[config.mk]
export PLATFORM = ihp-sg13g2
export DESIGN_NAME = regfile_write_ctrl
export DESIGN_NICKNAME = d
export VERILOG_FILES = /design/src/rtl/regfile_pkg.sv /design/src/rtl/wb_arbiter2.sv /design/src/rtl/regfile_write_ctrl.sv
export SDC_FILE = /design/constraint.sdc
export NUM_CORES = 1
export LEC_CHECK = 0
export ABC_AREA = 1
export BUFFER_PORTS_ARGS = -buffer_cell sg13g2_buf_2
export CAP_MARGIN = 20
export CORE_MARGIN = 18
export CORE_UTILIZATION = 25
export DETAILED_ROUTE_END_ITERATION = 16
export MAX_ROUTING_LAYER = Metal4
export PLACE_DENSITY = 0.67
export SLEW_MARGIN = 5
export SYNTH_ARGS = -nofsm -noshare
export SYNTH_HDL_FRONTEND = slang
export SYNTH_SLANG_ARGS = --single-unit
[constraint.sdc]
create_clock -name clk -period 1.6 [get_ports clk]
set_input_delay 0.24 -clock clk [delete_from_list [all_inputs] [get_ports clk]]
set_output_delay 0.24 -clock clk [all_outputs]
set_load 0.1 [all_outputs]
[src/rtl/regfile_pkg.sv]
// Shared register-file constants and write-controller state type.
// Used by the register file, writeback stage and write controller.
package regfile_pkg;

    localparam int ADDR_W = 5;
    localparam int DATA_W = 32;
    localparam int NREGS  = 1 << ADDR_W;

    typedef enum logic {
        INIT = 1'b0,
        RUN  = 1'b1
    } rfc_state_t;

endpackage

[src/rtl/wb_arbiter2.sv]
// Two-input writeback arbiter: A has priority unless B was refused
// on its previous request, which bounds B's wait to one cycle.
module wb_arbiter2 (
    input  logic a_req,
    input  logic b_req,
    input  logic b_starved,
    output logic a_gnt,
    output logic b_gnt
);

    assign b_gnt = b_req & (b_starved | ~a_req);
    assign a_gnt = a_req & ~b_gnt;

endmodule

[src/rtl/regfile_write_ctrl.sv]
// Register-file write-port owner: zero-clears all registers after reset
// or soft clear, then arbitrates ALU and load-unit writeback.
module regfile_write_ctrl #(
    parameter int ADDR_W = regfile_pkg::ADDR_W,
    parameter int DATA_W = regfile_pkg::DATA_W,
    parameter int NREGS  = 2 ** ADDR_W
) (
    input  logic              clk,
    input  logic              rst,
    input  logic              clr_req,
    input  logic              a_req,
    input  logic [ADDR_W-1:0] a_addr,
    input  logic [DATA_W-1:0] a_data,
    output logic              a_gnt,
    input  logic              b_req,
    input  logic [ADDR_W-1:0] b_addr,
    input  logic [DATA_W-1:0] b_data,
    output logic              b_gnt,
    output logic              rf_write_signal,
    output logic [ADDR_W-1:0] rf_write_reg,
    output logic [DATA_W-1:0] rf_write_data,
    output logic              init_busy
);

    import regfile_pkg::*;

    localparam logic [ADDR_W-1:0] LAST_REG = ADDR_W'(NREGS - 1);

    rfc_state_t        state;
    logic [ADDR_W-1:0] clr_cnt;
    logic              b_starved;
    logic              run;

    assign run = (state == RUN);

    // Requests are masked while clearing so no grant can leak out.
    wb_arbiter2 u_arb (
        .a_req     (a_req & run),
        .b_req     (b_req & run),
        .b_starved (b_starved),
        .a_gnt     (a_gnt),
        .b_gnt     (b_gnt)
    );

    always_ff @(posedge clk or negedge rst) begin
        if (!rst) begin
            state     <= INIT;
            clr_cnt   <= '0;
            b_starved <= 1'b0;
        end else begin
            unique case (state)
                INIT: begin
                    if (clr_cnt == LAST_REG) begin
                        clr_cnt <= '0;
                        state   <= RUN;
                    end else begin
                        clr_cnt <= clr_cnt + ADDR_W'(1);
                    end
                end
                RUN: begin
                    if (b_gnt) begin
                        b_starved <= 1'b0;
                    end else if (b_req) begin
                        b_starved <= 1'b1;
                    end
                    if (clr_req) begin
                        state   <= INIT;
                        clr_cnt <= '0;
                    end
                end
                default: begin
                    state   <= INIT;
                    clr_cnt <= '0;
                end
            endcase
        end
    end

    always_comb begin
        rf_write_signal = 1'b0;
        rf_write_reg    = '0;
        rf_write_data   = '0;
        init_busy       = 1'b1;
        if (!run) begin
            rf_write_signal = rst;
            rf_write_reg    = clr_cnt;
        end else begin
            init_busy = 1'b0;
            // x0 writes are acknowledged but never reach the file.
            unique case (1'b1)
                a_gnt: begin
                    rf_write_signal = (a_addr != '0);
                    rf_write_reg    = a_addr;
                    rf_write_data   = a_data;
                end
                b_gnt: begin
                    rf_write_signal = (b_addr != '0);
                    rf_write_reg    = b_addr;
                    rf_write_data   = b_data;
                end
                default: begin
                    rf_write_signal = 1'b0;
                end
            endcase
        end
    end

endmodule

==> metrics, run 1 <==
DRT iter0 DRCs 52; Worst Path Buf+Inv 3; leakage power 0.209 uW; Yosys cell types 20; total iterations of the first detailed-routing run 4; Port Buffers 119; CTS tree done; max-cap viol count 0; syn_nets 250; CP max FO 8; Tap Count 0; combinational family with the most area after synthesis simple AND/OR/NAND/NOR gates; height of the die 116 um; Metal3 wire length 3110 um; Clock Skews 0.000866 ns; Final GP Congestion 0.735; CTS Hold Bufs 0; Reg area 343 um2; min cycle time layout 1.44 ns; largest net degree at the start of global routing 9; setup violators final 0; cell family with most CP delay compound AO/OA/AOI/OAI gates; HPWL after DPL 6450 um; slowest stage cell, crit path o21ai_1; FP Rows 21; Area Growth Syn to Fin 140%; DRT Metal2 WL 3960 um; #FFs+latches synth 7; Ys Warns 1; max-slew violation count 0; sequential share of the synthesized area 21.2%; mux cell area share after synthesis 0%; Diodes inserted 0; # IOs 120; Placed Area 3800 um2; top cell type's share of synthesized area 27.4%; Core Area 6360 um2; area of the multi-input gates 991 um2; CP Capture Type output port; Fmax achieved 692 MHz; Hold Crit Class input pin to flip-flop; max-fanout violation count 0; clk root buf buf_4; Worst-path clk slew 0.03 ns; CTS Buffer Depth 2; post-synthesis simple-gate area fraction 38.5%; Syn Area/Cell 9.46 um2; total gr overflow 0; routed len/inst 23.4 um; DRT Wirelength 7090 um; fin area 3880 um2; Synth Instances 171; Routed Antenna Nets 0; die area 13600 um2; area leader, netlist nand2_1; Die Wd 116 um; Vias/cell 4.72; via count of the routed design 1430; Max VDD drop 0.00676 V; share of layout cells above drive strength 1 42.6%; Clock Sinks 7; Starting Density 25.4%; Clock Latency Late Sink 0.16 ns; post-route insts no fill 303; initial antenna violation count 0; xor/xnor share of the synthesized area 0%; Crit path largest cell delay 0.25 ns; CP Launch Type flip-flop; CTS Buf Count 3; CTS HTree Levels 1; Netlist Area Pre-Place 1620 um2; critical path type flip-flop to output port; Max-slew headroom 90.5%; Power Dens Cells 438 nW/um2; first-pass GRT wire length 10500 um; compound-gate portion of the synthesized area 22.8%; Metal4 Wirelength 23 um; cell chain of the critical path nand2_2 > a21oi_2 > inv_4 > buf_1 > o21ai_1 > buf_16; final critical-path share of the clock period 90.3%; vias in the first global route 1496; dominant cells by area after synthesis nand2_1 (27%), dfrbpq_1 (21%), o21ai_1 (20%); final hold viol count 0; DRC 0; # fillers 356; Critical Path RT 1.36 ns; Critical Path AT 1.20 ns; worst slew pin tran 0.238 ns; Placed Cells 296; Tot GR Track Use 9.63%; status finished, final reports clean; final layout net count 383; RSZ-0062 raised after global routing false
-- sequential cells by signal, indices dropped and copies added, names as in the netlist --
name,cells
run,1
b_starved,1
clr_cnt,5
-- layout by cell type, fill, tap and decap left out, drive strengths merged --
master  count
nand2b      2
nand3b      1
o21ai      36
buf       138
and2        1
nor3        1
nand3       8
or4         1
inv        38
dfrbpq      7
nor2        4
a21oi       4
nand2      62
-- layer usage --
metal / vias up / track usage [%] / part of all wire [%]
Metal3: 8 / 11.1 / 44
Metal2: 624 / 17.3 / 56
Metal1: 798 / - / -
Metal4: 0 / 0 / 0.32
Metal5: - / - / 0
-- worst reg2reg max path, stage delays in order, from the launching register on --
cell	delay, ns
dfrbpq_1	0.21
inv_1	0.07
buf_1	0.17
nand2_1	0.16
or4_1	0.19
nand2_1	0.04
-- where the power goes --
part,internal (uW),switching (uW)
Sequential,349,44.0
Clock,70.3,40.5
Combinational,416,780
Total,836,865
-- path summary, 6_finish.rpt --
kind / from / to / slack, ns / cells after the start
worst min-delay path: b_req / b_starved / 0.29 / 3
max in group asynchronous: rst / b_starved / 1.25 / 1
min in group asynchronous: rst / run / 0.33 / 1
worst max-delay path: run / rf_write_data[0] / 0.16 / 6
worst min register to register: clr_cnt[4] / clr_cnt[4] / 0.30 / 2
worst max register to register: run / clr_cnt[4] / 0.65 / 5
-- metrics by stage --
step           utilization, %  setup slack, ns  setup TNS (ns)  hold WS, ns  power, uW
3_5_place_dp             59.8            0.106               0        0.293       1590
3_3_place_gp             59.8            0.158               0        0.289       1580
5_1_grt                  61.0           0.0402               0        0.289       1780
6_report                 61.0            0.156               0        0.291       1700
4_1_cts                  60.6          0.00625               0        0.286       1700
2_1_floorplan               -           -0.374          -13.36        0.275       1130
-- cells in the mapped netlist, drive strengths merged --
master,instances
nand3,8
nand2b,2
o21ai,36
nor2,4
buf,7
and2,1
nand2,62
a21oi,4
or4,1
dfrbpq,7
nand3b,1
inv,37
nor3,1
-- layout make-up --
cell class | instances | share of cell area [%]
multi-input combinational | 120 | 25.5
sequential | 7 | 8.84
clock inverter | 1 | 0.140
clock buffer | 3 | 1.12
timing repair buffer | 135 | 59.0
inverter | 37 | 5.33
-- repair_timing --
action                     4_1_cts  5_1_grt
setup buffers                    0        3
setup endpoints to repair        0        8
gates resized for setup          0        1
-- cells by family after synthesis --
family	after synthesis
simple gates	80
compound gates	40
buf+inv	44
flops	7
No activity file was read; power rests on OpenSTA's default activity.
==> run 2, diff against run 1 <==
ABC_AREA = default   (was 1)
CORE_UTILIZATION = 30   (was 25)
PLACE_DENSITY = 0.72   (was 0.67)
==> run 2 against run 1 <==
Routed wire length rose by 9.9%. Sequential cell count did not move. Critical path depth rose by 1. Via count rose by 15%. Power rose by 20%. Area after synthesis rose by 26%. Clock power barely moved. Register-to-register slack improved by 0.08 ns. Critical path type unchanged. Worst hold slack improved by 0.020 ns. First-iteration DRC count fell by 7.7%. Non-clock buffer count rose by 6.
==> metrics, run 2 <==
status finished, final reports clean; Fmax achieved 679 MHz; dominant cells by area after synthesis nand3_1 (21%), o21ai_1 (17%), dfrbpq_1 (17%); most frequent cells in the layout buf_2 (90), nand3_1 (48), o21ai_1 (39); max-slew violation count 0; Netlist Area Pre-Place 2040 um2; CTS HTree Levels 1; area leader, netlist nand3_1; Metal2 usage 21.1%; beginning of the worst register-to-register path run; Setup TNS Final 0 ns; DRT Metal2 WL 4650 um; FP Rows 21; max-cap viol count 0; # IOs 120; Critical Path RT 1.36 ns; Hold Crit Class input pin to flip-flop; Top FF cell, synth dfrbpq_1; die area 14000 um2; Diodes inserted 0; Clock Skews 0.00274 ns; CTS Buffer Depth 2; Metal4 Usage GRT 0%; Final GP Congestion 0.764; leakage power 0.206 uW; first-pass GRT wire length 11600 um; commonest non-fill, non-tap cell in the layout buf_2; min cycle time layout 1.47 ns; Top reg by flops clr_cnt; total gr overflow 0; vias in the first global route 1642; setup violators final 0; height of the die 119 um; Die Wd 119 um; Yosys cell types 23; Syn Area/Cell 11.2 um2; Routed Antenna Nets 0; Clock Sinks 7; Synth top cells by count nand3_1 (48), o21ai_1 (39), inv_1 (36); top cell type's share of synthesized area 21.3%; clk root buf buf_4; syn_nets 261; Vias/cell 5.27; Starting Density 31.4%; Clock Latency Late Sink 0.16 ns; worst slew pin tran 0.242 ns; DRC 0; largest net degree at the start of global routing 9; GR Util Metal3 10.3%; Ys Warns 1; CTS tree done; Core Area 6520 um2; Port Buffers 119; CTS Hold Bufs 0; Metal3 wire length 3060 um; Max VDD drop 0.00456 V; #FFs+latches synth 7; critical path type flip-flop to output port; post-layout util 64.1%; Most Used Layer, Global Route Metal2; share of layout cells above drive strength 1 42.4%; hold depth 3; final layout net count 391; max reg flops 5; final critical-path share of the clock period 92.0%; Max-slew headroom 90.4%; via count of the routed design 1640; Tot Pwr 2050 uW; Hold Crit Start clr_req; total iterations of the first detailed-routing run 4; final hold viol count 0; sequential share of the synthesized area 16.8%; Power Dens Cells 490 nW/um2; DRT iter0 DRCs 48; RSZ-0062 raised after global routing false; CTS Buf Count 3; Metal4 Wirelength 78 um; DRT Wirelength 7800 um; Critical Path AT 1.23 ns; cell depth of the worst flop-to-flop path 4; Synth Instances 182; initial antenna violation count 0; Worst-path clk slew 0.03 ns; CP max FO 8; max-fanout violation count 0; routed len/inst 25.1 um; CP Capture Type output port; crit path launch b_starved; CP Launch Type flip-flop; cell with the most instances after synthesis nand3_1; Tap Count 0; Area Growth Syn to Fin 105%; Tot GR Track Use 10.5%; HPWL after DPL 7000 um
-- run 2: changes by cell type in the layout (fill, tap and decap cells not counted), moves of 3 or more --
cell / before / now
buf_8: 0 / 7
nand3b_1: 1 / 5
xor2_1: 0 / 3
nand2_1: 61 / 8
a21o_1: 0 / 6
nand3_1: 8 / 48
a21oi_1: 3 / 0
o21ai_1: 36 / 39
-- run 2: timing repair --
item                       in CTS  in global routing
setup buffers                   0                  0
setup endpoints to repair       0                  4
resized for setup               0                  2
-- run 2: per-layer routing --
| layer | vias to the layer above | share of wire, % |
|---|---|---|
| Metal1 | 869 | - |
| Metal2 | 739 | 60 |
| Metal3 | 32 | 39 |
| Metal4 | 0 | 1.0 |
| Metal5 | - | 0 |
-- run 2: kinds of logic after synthesis --
| kind of cell | after synthesis | synth area share, % |
|---|---|---|
| AND/OR/NAND/NOR | 72 | 32.5 |
| AO/OA/AOI/OAI | 47 | 22.5 |
| XOR/XNOR | 4 | 2.84 |
| flip-flops | 7 | 16.8 |
| buffers and inverters | 52 | 25.4 |
-- run 2: per-stage QoR --
| step | hold slack (ns) | setup slack, ns | std cells | instance area [um2] |
|---|---|---|---|---|
| 6_report | 0.311 | 0.128 | 311 | 4180 |
| 5_1_grt | 0.316 | 0.00539 | 311 | 4180 |
| 4_1_cts | 0.308 | 0.0781 | 311 | 4170 |
| 3_5_place_dp | 0.316 | 0.137 | 307 | 4130 |
| 3_3_place_gp | 0.313 | 0.178 | 307 | 4130 |
| 2_1_floorplan | 0.290 | 0.0463 | 182 | 2040 |
-- run 2: cell type report --
type / count / area (um2)
multi-input cells: 123 / 1180
repair buffers: 141 / 2410
clock inverters: 1 / 5.44
clock buffers: 3 / 43.5
inverters: 36 / 198
fillers: 336 / 2340
flip-flops and latches: 7 / 343
-- run 2: worst max-delay path: stages, from the launching register on --
cell and delay [ns]:
dfrbpq_1 0.23, nand2b_1 0.12, buf_8 0.09, buf_2 0.12, buf_1 0.14, nand3_1 0.10
o21ai_1 0.12, buf_16 0.15
-- run 2: worst paths after layout --
check	slack, ns	to
worst min-delay path	0.31	clr_cnt[4]
worst min register to register	0.32	clr_cnt[4]
max in group asynchronous	1.26	clr_cnt[2]
worst max register to register	0.73	clr_cnt[1]
worst max-delay path	0.13	rf_write_data[17]
min in group asynchronous	0.32	clr_cnt[3]
-- run 2: where the power goes --
group / internal (uW) / switching [uW]
Combinational: 649 / 860
Clock: 70.3 / 41.0
Sequential: 355 / 73.1
Total: 1070 / 974
==> run 3, diff against run 2 <==
ABC_AREA = 1   (was default)
CTS_BUF_LIST = sg13g2_buf_16   (was default)
GPL_ROUTABILITY_DRIVEN = 0   (was default)
PLACE_DENSITY = 0.77   (was 0.72)
==> run 3 against run 2 <==
Clock skew is 0.0023 ns lower. Power is 5.2% lower. Setup slack worse by 0.0049 ns. Cell count is 2.9% lower. Critical path depth is 1 higher. Routed wire length is 2.6% lower. Combinational power is 21% lower. Sequential cell count stayed put. Critical endpoint unchanged.
==> metrics, run 3 (synthesized netlist as in run 1, its figures left out) <==
status finished, final reports clean; Area Growth Syn to Fin 143%; DRT Wirelength 7600 um; # fillers 238; max-cap viol count 0; hold depth 2; initial antenna violation count 0; Worst Path Buf+Inv 4; CTS HTree Levels 1; # IOs 120; clk root buf buf_16; commonest non-fill, non-tap cell in the layout buf_2; Worst R2R End clr_cnt[4]; max reg flops 5; DRC 0; HPWL after DPL 6670 um; Worst Slack Setup Final 0.123 ns; final layout net count 382; first-pass GRT wire length 10800 um; cell chain of the critical path inv_1 > a21oi_2 > nor2_2 > buf_2 > buf_1 > nand2_1 > o21ai_1 > buf_16; slowest stage cell, crit path dfrbpq_1; setup violators final 0; Core Area 5240 um2; total iterations of the first detailed-routing run 4; critical path type flip-flop to output port; Hold Crit Class flip-flop to flip-flop; flop-to-flop setup slack 0.68 ns; Max-slew headroom 90.7%; Tap Count 0; RSZ-0062 raised after global routing false; CP max FO 7; Clock Latency Late Sink 0.12 ns; Top reg by flops clr_cnt; Critical Path AT 1.24 ns; total gr overflow 0; Vias/cell 4.99; Worst Hold Endpoint clr_cnt[4]; Starting Density 30.9%; final hold viol count 0; CP Capture Type output port; final critical-path share of the clock period 92.3%; CTS Buffer Depth 2; leakage power 0.142 uW; min cycle time layout 1.48 ns; max-fanout violation count 0; worst slew pin tran 0.233 ns; CP Launch Type flip-flop; CTS tree done; DRT iter0 DRCs 57; routed len/inst 25.2 um; Hold Crit Start clr_cnt[4]; via count of the routed design 1507; cell depth of the worst flop-to-flop path 5; share of layout cells above drive strength 1 42.1%; Worst-path clk slew 0.02 ns; beginning of the worst register-to-register path run; Clock Sinks 7; largest net degree at the start of global routing 9; Tot Pwr 1940 uW; Tot GR Track Use 11.5%; Routed Antenna Nets 0; FP Rows 19; Clock Skews 0.000410 ns; Diodes inserted 0; Power Dens Cells 493 nW/um2; cell family with most CP delay buffers and inverters; post-route insts no fill 302; Port Buffers 119; worst slack, placed 0.150 ns; Fmax achieved 677 MHz; height of the die 109 um; Die Wd 109 um; Placed Cells 295; Max VDD drop 0.00789 V; Crit path largest cell delay 0.17 ns; die area 12000 um2; Critical Path RT 1.36 ns; max-slew violation count 0; most frequent cells in the layout buf_2 (90), nand2_1 (61), inv_1 (37); CTS resizes 0; CTS Buf Count 3; vias in the first global route 1428
[run 3: changes by cell type in the layout (fill, tap and decap cells not counted), moves of 4 or more]
cell	delta
nand2_1	+53
nand3_1	-40
a21o_1	-6
buf_8	-6
nand3b_1	-4
[run 3: cell type report]
cell class              instances  area, um2  area share, %
clock buffers                   3        136           3.45
clock inverters                 1       5.44          0.138
inverters                      37        207           5.25
multi-input cells             120        991           25.1
flip-flops and latches          7        343           8.71
repair buffers                134       2260           57.3
[run 3: worst min-delay path, delay by kind of cell (launching register included)]
family / cells / cell delay (ns)
flip-flops: 1 / 0.18
AND/OR/NAND/NOR: 2 / 0.09
[run 3: worst max path at each step]
stage,startpoint,to,slack [ns],depth (start not counted)
3_3_place_gp,a_req,rf_write_data[19],0.22,8
5_1_grt,b_starved,rf_write_data[17],0.02,8
3_5_place_dp,a_req,rf_write_data[17],0.15,8
6_report,b_starved,rf_write_data[17],0.12,8
2_1_floorplan,b_req,rf_write_data[0],-0.37,5
4_1_cts,b_starved,rf_write_data[17],0.10,8
[run 3: repair_timing]
action                                  CTS  global route
setup buffers                             0             3
endpoints found under the setup margin    0             1
hold buffers                              0             0
[run 3: where the power goes]
part           switching (uW)  internal, uW
clock network            68.8           274
registers                47.2           350
logic                     790           412
[run 3: stage by stage]
step | area [um2] | TNS, ns | util [%] | hold WS (ns)
after floorplan | 1670 | -13.36 | - | 0.275
after global placement | 3780 | 0 | 72.1 | 0.292
after detailed placement | 3780 | 0 | 72.1 | 0.300
after CTS | 3920 | 0 | 74.8 | 0.308
after global routing | 3940 | 0 | 75.2 | 0.319
final | 3940 | 0 | 75.2 | 0.307
[run 3: per-layer routing]
layer,vias to the layer above,GRT usage (%),wire length [um]
Metal1,791,-,-
Metal2,660,22.4,4280
Metal3,56,12.1,3090
Metal4,0,0,234
Metal5,-,-,0
